--- config.mk ---
export PLATFORM = ihp-sg13g2
export DESIGN_NAME = switch_debouncer
export DESIGN_NICKNAME = d
export VERILOG_FILES = /design/src/rtl/switch_debouncer_pkg.sv /design/src/rtl/debounce_cell.sv /design/src/rtl/switch_debouncer.sv
export SDC_FILE = /design/constraint.sdc
export NUM_CORES = 1
export LEC_CHECK = 0
export BUFFER_PORTS_ARGS = -buffer_cell sg13g2_buf_2
export CAP_MARGIN = 20
export CORE_MARGIN = 17
export CORE_UTILIZATION = 62
export CTS_CLUSTER_DIAMETER = 120
export DETAILED_ROUTE_END_ITERATION = 10
export PLACE_DENSITY = 0.87
export SLEW_MARGIN = 25
export SYNTH_ARGS = -nofsm -noshare
export SYNTH_HDL_FRONTEND = slang
export SYNTH_HIERARCHICAL = 1
export SYNTH_SLANG_ARGS = --single-unit
--- constraint.sdc ---
create_clock -name clk -period 2.5 [get_ports clk]
set_input_delay 0.5 -clock clk [delete_from_list [all_inputs] [get_ports clk]]
set_output_delay 0.5 -clock clk [all_outputs]
set_load 0.05 [all_outputs]
--- src/rtl/switch_debouncer_pkg.sv ---
// Shared defaults for the switch input-conditioning stage.
// The MCU runs at 50 MHz; the prescaler default gives one sample tick per millisecond.
package switch_debouncer_pkg;

    localparam int unsigned CLK_HZ           = 50_000_000;
    localparam int unsigned NUM_SW_DEF       = 16;
    localparam int unsigned TICK_DIV_DEF     = CLK_HZ / 1000;
    localparam int unsigned STABLE_TICKS_DEF = 8;

    // Counter width able to hold 0..n-1, never narrower than one bit.
    function automatic int unsigned cnt_width(input int unsigned n);
        return (n > 1) ? $clog2(n) : 1;
    endfunction

endpackage

--- src/rtl/debounce_cell.sv ---
// One switch bit: 2-flop synchronizer, tick-qualified mismatch counter,
// accepted level and registered rise/fall pulses.
module debounce_cell
    import switch_debouncer_pkg::*;
#(
    parameter int unsigned STABLE_TICKS = STABLE_TICKS_DEF,
    parameter logic        RESET_VAL    = 1'b0
) (
    input  logic clk,
    input  logic rst_n,
    input  logic raw,
    input  logic tick,
    output logic stable,
    output logic rise,
    output logic fall
);

    localparam int unsigned    CW   = cnt_width(STABLE_TICKS + 1);
    localparam logic [CW-1:0]  LAST = CW'(STABLE_TICKS - 1);

    logic          meta;
    logic          sync;
    logic [CW-1:0] cnt;

    always_ff @(posedge clk or negedge rst_n) begin
        if (!rst_n) begin
            meta   <= RESET_VAL;
            sync   <= RESET_VAL;
            stable <= RESET_VAL;
            cnt    <= '0;
            rise   <= 1'b0;
            fall   <= 1'b0;
        end else begin
            meta <= raw;
            sync <= meta;
            rise <= 1'b0;
            fall <= 1'b0;
            // Any cycle of agreement restarts qualification, so a bounce back costs the run.
            if (sync == stable) begin
                cnt <= '0;
            end else if (tick) begin
                if (cnt == LAST) begin
                    stable <= sync;
                    cnt    <= '0;
                    rise   <= sync;
                    fall   <= ~sync;
                end else begin
                    cnt <= cnt + CW'(1);
                end
            end
        end
    end

endmodule

--- src/rtl/switch_debouncer.sv ---
// Synchronizes and debounces the board slide switches for the MCU switch port,
// with a shared sample-tick prescaler and a sticky change interrupt.
module switch_debouncer
    import switch_debouncer_pkg::*;
#(
    parameter int unsigned       NUM_SW       = NUM_SW_DEF,
    parameter int unsigned       TICK_DIV     = TICK_DIV_DEF,
    parameter int unsigned       STABLE_TICKS = STABLE_TICKS_DEF,
    parameter logic [NUM_SW-1:0] RESET_VAL    = '0
) (
    input  logic              clk,
    input  logic              rst_n,
    input  logic [NUM_SW-1:0] sw_raw_i,
    output logic [NUM_SW-1:0] sw_stable_o,
    output logic [NUM_SW-1:0] sw_rise_o,
    output logic [NUM_SW-1:0] sw_fall_o,
    output logic              irq_o,
    input  logic              irq_clr_i
);

    localparam int unsigned   PW    = cnt_width(TICK_DIV);
    localparam logic [PW-1:0] PLAST = PW'(TICK_DIV - 1);

    logic [PW-1:0] pcnt;
    logic          tick;

    assign tick = (pcnt == PLAST);

    always_ff @(posedge clk or negedge rst_n) begin
        if (!rst_n) begin
            pcnt <= '0;
        end else if (tick) begin
            pcnt <= '0;
        end else begin
            pcnt <= pcnt + PW'(1);
        end
    end

    for (genvar i = 0; i < NUM_SW; i++) begin : g_cell
        debounce_cell #(
            .STABLE_TICKS (STABLE_TICKS),
            .RESET_VAL    (RESET_VAL[i])
        ) u_cell (
            .clk    (clk),
            .rst_n  (rst_n),
            .raw    (sw_raw_i[i]),
            .tick   (tick),
            .stable (sw_stable_o[i]),
            .rise   (sw_rise_o[i]),
            .fall   (sw_fall_o[i])
        );
    end

    // A new edge outranks a simultaneous clear so no change is ever lost.
    always_ff @(posedge clk or negedge rst_n) begin
        if (!rst_n) begin
            irq_o <= 1'b0;
        end else if ((|sw_rise_o) || (|sw_fall_o)) begin
            irq_o <= 1'b1;
        end else if (irq_clr_i) begin
            irq_o <= 1'b0;
        end
    end

endmodule

==> flow_metrics.tcl, run 1 <==
set metrics [dict create \
    ys_seq_elements 161 \
    syn_area_um2 11560 \
    drive_above_1_share_pct 21.47 \
    violations "max-fanout violations" \
    status "finished with violations" \
    p_per_area_nw_per_um2 388.3 \
    synth_cell_types 26 \
    gp_congestion 0.4931 \
    nets 672 \
    wirelength_mm 17.22 \
    drtPass1Iterations 4 \
    layout_commonest_cell "dfrbpq_1" \
    max-vdd-ir-drop_uv 2617 \
    cp-end-kind "flop" \
    pin_count 68 \
    worst_path_largest_cell_delay_ps 370 \
    clk_pin_slew_worst_paths_ps 40 \
    drtAntennaViolNets 0 \
    drc_errors 0 \
    power_mw 5.152 \
    setup_violations 0 \
    yosysSeqAreaShare_pct 68.20 \
    avgRoutedWirePerCell_um 26.42 \
    antenna_cells 0 \
    critical_path_buf_inv_count 2 \
    r2r_start "pcnt[0]" \
    worst_slew_pin_slew_ps 412.3 \
    grt_pass1_vias 4232 \
    core_um2 17970 \
    dp_hpwl_mm 12.63 \
    cp_slowest_cell "nand4_1" \
    htree_levels 5 \
    die_area_um2 29100 \
    gr-total-overflow 0 \
    vias_per_cell 6.279 \
    drv_fanout 1 \
    area_delta_synth_final_pct 14.75 \
    max_slew_margin_pct 83.56 \
    grt.total_usage_pct 8.253 \
    cts_buffers 49 \
    hold_class "in2reg" \
    fmax_ghz 0.4674 \
    critPathTopFamily "simple AND/OR/NAND/NOR gates" \
    vias 4094 \
    cp.arrival_ps 2450 \
    timing.final.ws_setup_ps 360.4 \
    period_needed_ps 2140 \
    fin_skew_ps 8.093 \
    post-cts-setup-buffers 0 \
    worstPathRequired_ps 2810 \
    grt_pass1_wl_mm 27.70 \
    port_buffers 67 \
    cp-start-kind "flop" \
    cts_root_buffer "buf_4" \
    worstPathCellList "nand4_1 -> nor4_2 -> and2_1 -> buf_1 -> buf_1 -> nand4_1 -> nor2_2 -> mux2_1" \
    drv_cap 0 \
    period_share_pct 85.58 \
    antenna_found_initial 0 \
    initial_core_util_pct 64.35 \
    die_y_um 170.6 \
    most-common-layout-cells "dfrbpq_1 (161), buf_2 (70), nor2_1 (52)" \
    clkSinkCount 161 \
    cts_tree "done" \
    utilization_pct 73.84 \
    place_ws_ps 415.3 \
    yosys_warnings 19 \
    regToRegSetupSlack_ps 360 \
    drtIter0Drc 193 \
    synth_nets 519 \
    rsz0062_at_grt "no" \
    p_leak_nw 388.4 \
    cts_resized 0 \
    syn_area_per_cell_um2 23.13 \
    placementRows 35 \
    ctsHoldBuffers 0 \
    die_x_um 170.6 \
    finalMaxSlewViolations 0 \
    critPathMaxFanout 8 \
    min_from "sw_raw_i[15]" \
    clock_path_buffers 3 \
    crit_type "reg2reg" \
    startpoint "pcnt[0]" \
    tap_cells 0 \
    grt_max_degree 17 \
    hold_viol 0 \
    clk_latency_ps 430 \
    tns_ps 0 \
    syn_inst 500 \
]
## final timing paths
path	end	depth (start not counted)
min in group asynchronous	g_cell[7].u_cell/sync	1
max in group asynchronous	g_cell[3].u_cell/cnt[0]	4
worst max register to register	g_cell[8].u_cell/stable	8
worst min register to register	g_cell[2].u_cell/sync	0
worst min-delay path	g_cell[15].u_cell/meta	1
worst max-delay path	g_cell[8].u_cell/stable	8
## cell usage after synthesis (all sizes together)
master / instances / area [um2]
nor2: 70 / 573.4
nor4: 29 / 326.6
xnor2: 42 / 609.6
nor3: 3 / 34.47
nor2b: 17 / 157.9
nand3: 20 / 181.4
nand4: 22 / 239.5
a22oi: 1 / 10.85
o21ai: 1 / 9.072
dfrbpq: 161 / 7887
a21o: 1 / 12.70
inv: 19 / 103.4
nand2: 22 / 159.7
or2: 3 / 27.22
buf: 2 / 38.10
nand2b: 1 / 9.072
and3: 16 / 203.2
and2: 17 / 154.2
and4: 1 / 14.52
xor2: 36 / 522.5
mux2: 16 / 290.3
## layout make-up
type                            count  area, um2
Clock buffer                       49      856.4
Sequential cell                   161       7887
Fill cell                         678       4701
Inverter                           19      103.4
Multi-Input combinational cell    318       3536
Clock inverter                      1      5.443
Timing Repair Buffer              104      881.8
## per-stage QoR
stage	cell area [um2]	hold slack, ps	std cells
6_report	13270	156.3	652
5_1_grt	13270	111.8	652
4_1_cts	13270	139.9	652
3_5_place_dp	12410	185.3	602
3_3_place_gp	12410	184.0	602
2_1_floorplan	11570	183.6	500
## per-layer routing
layer / track usage (%) / vias to the layer above / wire (um)
Metal1: - / 2145 / -
Metal2: 22.70 / 1873 / 10000
Metal3: 11.57 / 76 / 6824
Metal4: 0 / 0 / 399
Metal5: 0 / - / 0
## report_power, final
group,internal (mW),switching (mW),total (mW)
Sequential,3.48,0.0111,3.49
Combinational,0.0176,0.0437,0.0613
Clock,0.951,0.651,1.60
## kinds of logic after synthesis
kind of cell / count (synthesis) / share of synthesized area, %
buf+inv: 21 / 1.224
flops: 161 / 68.20
simple gates: 221 / 18.00
compound gates: 3 / 0.2821
xor+xnor: 78 / 9.790
mux: 16 / 2.510
## state kept, by name, indices dropped and copies added (netlist names)
register,cells
g_cell.u_cell/cnt,64
g_cell.u_cell/fall,16
g_cell.u_cell/meta,16
g_cell.u_cell/rise,16
g_cell.u_cell/stable,16
g_cell.u_cell/sync,16
pcnt,16
irq_o,1
(Power assumes the default switching activity.)
==> run 2: changes to the inputs <==
--- a/config.mk
+++ b/config.mk
@@ -7,6 +7,7 @@
 export LEC_CHECK = 0
 export BUFFER_PORTS_ARGS = -buffer_cell sg13g2_buf_2
 export CAP_MARGIN = 20
+export CORE_ASPECT_RATIO = 1.1
 export CORE_MARGIN = 17
 export CORE_UTILIZATION = 62
 export CTS_CLUSTER_DIAMETER = 120
==> flow_metrics.tcl, run 2 (synthesis results as in run 1) <==
set metrics [dict create \
    fillers 583 \
    critPathMaxFanout 8 \
    cp_slowest_cell "nand4_1" \
    drtPass1Iterations 7 \
    htree_levels 5 \
    cts_buffers 49 \
    rsz0062_at_grt "no" \
    grt.total_usage_pct 8.836 \
    cp.arrival_ps 2230 \
    drv_fanout 1 \
    utilization_pct 76.91 \
    gp_congestion 0.4768 \
    worst_path_largest_cell_delay_ps 270 \
    nets 675 \
    period_share_pct 79.22 \
    pin_count 68 \
    place_area_um2 12430 \
    finalMaxSlewViolations 0 \
    clock_path_buffers 3 \
    layout_commonest_cell "dfrbpq_1" \
    crit_type "reg2reg" \
    power.switching_uw 876.5 \
    wirelength_mm 18.53 \
    avgRoutedWirePerCell_um 28.30 \
    p_per_area_nw_per_um2 450.5 \
    cts_resized 0 \
    die_y_um 177.2 \
    p_clk_share_pct 43.3 \
    combPwrFrac_pct 1.0 \
    cp-start-kind "flop" \
    cts_tree "done" \
    violations "max-fanout violations" \
    period_needed_ps 1980 \
    hold_class "reg2reg" \
    vias_per_cell 6.485 \
    drive_above_1_share_pct 21.37 \
    clkSinkCount 161 \
    place_ws_ps 638.4 \
    port_buffers 67 \
    dp_hpwl_mm 12.38 \
    internal_power_mw 5.402 \
    timing.final.ws_setup_ps 519.6 \
    drc_errors 0 \
    initial_core_util_pct 63.80 \
    largest-register "g_cell.u_cell/cnt" \
    worstPathRequired_ps 2750 \
    worst_slew_pin_slew_ps 350.4 \
    drtAntennaViolNets 0 \
    area_delta_synth_final_pct 20.54 \
    grt_max_degree 17 \
    most-common-layout-cells "dfrbpq_1 (161), buf_2 (70), nor2_1 (52)" \
    critPathTopFamily "simple AND/OR/NAND/NOR gates" \
    max-vdd-ir-drop_uv 5340 \
    p_leak_nw 389.0 \
    fmax_ghz 0.5050 \
    grt_pass1_vias 4345 \
    final_area_um2 13940 \
    max_slew_margin_pct 86.03 \
    cts_root_buffer "buf_8" \
    drv_cap 0 \
    worstPathCellList "nand4_1 -> buf_1 -> nor4_2 -> and2_1 -> buf_2 -> buf_1 -> nand4_1 -> nor2_2 -> mux2_1" \
    clk_pin_slew_worst_paths_ps 20 \
    tap_cells 0 \
    cp-end-kind "flop" \
    critical_path_buf_inv_count 3 \
    tns_ps 0 \
    post-cts-setup-buffers 0 \
    grt_pass1_wl_mm 29.39 \
    die_area_um2 29110 \
    setup_violations 0 \
    vias 4248 \
    placementRows 37 \
    hold_viol 0 \
    drtIter0Drc 216 \
    core_um2 18130 \
    fin_skew_ps 14.18 \
    switching_share_pct 13.96 \
    gr-total-overflow 0 \
    antenna_found_initial 0 \
    status "finished with violations" \
    die_x_um 164.2 \
    antenna_cells 0 \
    clk_latency_ps 370 \
    seq_power_share_pct 55.7 \
    largest_reg_flops 64 \
    ctsHoldBuffers 0 \
]
## run 2: stage by stage
stage | instances | power [mW] | hold WS [ps]
global route | 655 | 6.415 | 164.1
finish | 655 | 6.279 | 181.6
detailed placement | 605 | 3.588 | 184.2
CTS | 655 | 6.299 | 188.9
floorplan | 500 | 3.536 | 183.6
global placement | 605 | 3.584 | 184.6
## run 2: layout make-up
type | instances | area (um2) | share of cell area (%)
Clock inverter | 1 | 5.443 | 0.03905
Clock buffer | 49 | 1504 | 10.79
Timing Repair Buffer | 107 | 903.6 | 6.482
Sequential cell | 161 | 7887 | 56.58
Inverter | 19 | 103.4 | 0.7419
Multi-Input combinational cell | 318 | 3536 | 25.37
## run 2: power by group through the flow
stage               Sequential (mW)  Clock, mW  Combinational, mW
floorplan                      3.53          0            0.00983
global placement               3.53          0             0.0588
detailed placement             3.53          0             0.0616
CTS                            3.50       2.74             0.0632
global route                   3.50       2.85             0.0691
finish                         3.50       2.72             0.0624
## run 2: worst paths after layout
check                                      endpoint  slack [ps]  cells past startpoint                   start
max                         g_cell[6].u_cell/stable         520                      9                 pcnt[0]
min                          g_cell[13].u_cell/sync         180                      0  g_cell[13].u_cell/meta
max reg2reg                 g_cell[6].u_cell/stable         520                      9                 pcnt[0]
min reg2reg                  g_cell[13].u_cell/sync         180                      0  g_cell[13].u_cell/meta
max in group asynchronous     g_cell[3].u_cell/meta        1390                      4                   rst_n
min in group asynchronous  g_cell[10].u_cell/cnt[0]         370                      1                   rst_n
## run 2: worst register-to-register path, delay by kind of cell (launching register included)
family                 cells  stage delay, ps
buffers and inverters      3             520
AND/OR/NAND/NOR            5             930
multiplexers               1             190
flip-flops                 1             240
## run 2: routing by layer
layer / share of wire, % / global-route usage [%] / vias to the layer above / wire [um]
Metal5: 0.016 / 0 / - / 3
Metal4: 3.9 / 0.3571 / 2 / 721
Metal2: 58 / 24.21 / 1985 / 10690
Metal3: 38 / 12.14 / 105 / 7123
Metal1: - / - / 2156 / -
==> run 3: changes to the inputs <==
--- a/config.mk
+++ b/config.mk
@@ -5,14 +5,15 @@
 export SDC_FILE = /design/constraint.sdc
 export NUM_CORES = 1
 export LEC_CHECK = 0
+export ABC_AREA = 1
 export BUFFER_PORTS_ARGS = -buffer_cell sg13g2_buf_2
 export CAP_MARGIN = 20
 export CORE_ASPECT_RATIO = 1.1
 export CORE_MARGIN = 17
-export CORE_UTILIZATION = 62
+export CORE_UTILIZATION = 52
 export CTS_CLUSTER_DIAMETER = 120
 export DETAILED_ROUTE_END_ITERATION = 10
-export PLACE_DENSITY = 0.87
+export PLACE_DENSITY = 0.78
 export SLEW_MARGIN = 25
 export SYNTH_ARGS = -nofsm -noshare
 export SYNTH_HDL_FRONTEND = slang
==> constraint.sdc (replaced) <==
create_clock -name clk -period 1.7 [get_ports clk]
set_input_delay 0.34 -clock clk [delete_from_list [all_inputs] [get_ports clk]]
set_output_delay 0.34 -clock clk [all_outputs]
set_load 0.05 [all_outputs]
==> flow_metrics.tcl, run 3 <==
set metrics [dict create \
    drive_above_1_share_pct 18.40 \
    cp.arrival_ps 1710 \
    critPathMaxFanout 8 \
    rsz0062_at_grt "no" \
    syn_area_per_cell_um2 18.62 \
    p_per_area_nw_per_um2 649.2 \
    max_slew_margin_pct 87.24 \
    critical_path_buf_inv_count 4 \
    drtAntennaViolNets 0 \
    placementRows 41 \
    core_um2 22020 \
    tns_ps 0 \
    grt.total_usage_pct 7.510 \
    area_delta_synth_final_pct 22.21 \
    worst_path_largest_cell_delay_ps 210 \
    syn_area_um2 11660 \
    top_layer "Metal4" \
    max-vdd-ir-drop_uv 10770 \
    crit_type "reg2reg" \
    hold_class "in2reg" \
    period_needed_ps 1484 \
    die_y_um 191.0 \
    yosysSeqAreaShare_pct 67.67 \
    ys_seq_elements 161 \
    nets 819 \
    synth_top_area_share_pct 67.67 \
    most-common-layout-cells "dfrbpq_1 (161), nand2_1 (118), inv_1 (104)" \
    drc_errors 0 \
    cts_root_buffer "buf_8" \
    grt_pass1_wl_mm 29.44 \
    setup_violations 0 \
    drv_fanout 1 \
    clk_latency_ps 370 \
    grt_pass1_vias 4718 \
    syn_inst 626 \
    clkSinkCount 161 \
    fin_skew_ps 12.71 \
    power_mw 9.248 \
    vias_per_cell 5.675 \
    port_buffers 67 \
    synth_nets 645 \
    cp-end-kind "flop" \
    worst_slew_pin_slew_ps 319.9 \
    drv_cap 0 \
    synth_commonest_cells "dfrbpq_1 (161), nand2_1 (118), inv_1 (104)" \
    ys.flop_type "dfrbpq_1" \
    p_leak_nw 597.2 \
    htree_levels 5 \
    wirelength_mm 18.22 \
    metal3_length_mm 7.509 \
    clk_pin_slew_worst_paths_ps 20 \
    drtIter0Drc 204 \
    avgRoutedWirePerCell_um 22.81 \
    die_x_um 176.8 \
    finalMaxSlewViolations 0 \
    antenna_cells 0 \
    gr-total-overflow 0 \
    gp_congestion 0.5115 \
    metal4_length_um 368 \
    antenna_found_initial 0 \
    cts_buffers 49 \
    vias 4534 \
    cts_tree "done" \
    yosys_warnings 19 \
    synth.largest_area_cell "dfrbpq_1" \
    clock_path_buffers 3 \
    worstPathRequired_ps 1930 \
    cts_resized 0 \
    critPathTopFamily "simple AND/OR/NAND/NOR gates" \
    largest-register "g_cell.u_cell/cnt" \
    largest_reg_flops 64 \
    violations "max-fanout violations" \
    die_area_um2 33760 \
    wl_metal2_mm 10.35 \
    hold_viol 0 \
    initial_core_util_pct 52.93 \
    synth_cell_types 21 \
    pin_count 68 \
    fmax_ghz 0.6741 \
    dp_hpwl_mm 13.54 \
    cp-start-kind "flop" \
    grt_max_degree 17 \
    worstPathCellList "nand2_2 -> nor3_2 -> nand4_1 -> inv_2 -> buf_1 -> buf_1 -> nand2_1 -> inv_1 -> nand2_1 -> a21oi_1" \
    status "finished with violations" \
    cp_slowest_cell "dfrbpq_1" \
    tap_cells 0 \
    period_share_pct 87.27 \
    ys_top_cells_by_area "dfrbpq_1 (68%), nand2_1 (7.3%), inv_1 (4.9%), nor2_1 (3.4%), nor3_1 (3.0%)" \
    layout_commonest_cell "dfrbpq_1" \
    yosysMostFrequentCell "dfrbpq_1" \
    drtPass1Iterations 4 \
]
-- run 3: timing repair --
action	CTS	global route
endpoints found under the setup margin	0	15
hold endpoints to repair	0	2
hold buffers	0	2
setup buffers	0	3
-- run 3: through the flow --
stage / area [um2] / util [%] / worst slack (ps) / cells / hold slack [ps]
floorplan: 11660 / - / 239.5 / 626 / 183.6
global route: 14240 / 64.69 / 20.34 / 799 / 2.833
detailed placement: 12670 / 57.56 / 179.0 / 744 / 184.2
global placement: 12670 / 57.56 / 282.1 / 744 / 184.2
CTS: 14180 / 64.41 / 154.8 / 794 / 39.84
finish: 14240 / 64.69 / 216.5 / 799 / 56.21
-- run 3: cells by family (layout without fill, tap and decap cells) --
logic type / after synthesis / count (layout) / share of synthesized area [%]
AOI/OAI and AO/OA: 21 / 21 / 1.634
xor gates and xnor gates: 22 / 22 / 2.740
buffers and inverters: 105 / 278 / 4.919
DFF: 161 / 161 / 67.67
and+or+nand+nor: 317 / 317 / 23.04
-- run 3: final timing paths --
| check | from | end | slack (ps) | depth (start not counted) |
|---|---|---|---|---|
| max | pcnt[0] | g_cell[3].u_cell/cnt[2] | 220 | 10 |
| min | sw_raw_i[2] | g_cell[2].u_cell/meta | 60 | 1 |
| max reg2reg | pcnt[0] | g_cell[3].u_cell/cnt[2] | 220 | 10 |
| min reg2reg | g_cell[7].u_cell/meta | g_cell[7].u_cell/sync | 190 | 0 |
| max in group asynchronous | rst_n | g_cell[12].u_cell/sync | 910 | 3 |
| min in group asynchronous | rst_n | g_cell[1].u_cell/meta | 240 | 1 |
-- run 3: per-layer routing --
metal   vias to the layer above  global-route usage [%]
Metal4                        0                       0
Metal2                     2007                   19.60
Metal5                        -                       0
Metal1                     2449                       -
Metal3                       78                   11.35
-- run 3: final cells by class --
type | instances | area [um2]
clock buffers | 49 | 1504
clock inverters | 1 | 5.443
fillers | 975 | 7775
inverters | 105 | 575.2
multi-input cells | 360 | 3195
flip-flops and latches | 161 | 7887
repair buffers | 123 | 1078
-- run 3: report_power, final --
part | switching [mW] | internal (mW)
clock network | 1.20 | 2.79
logic | 0.0759 | 0.0387
registers | 0.0140 | 5.13
total | 1.29 | 7.96
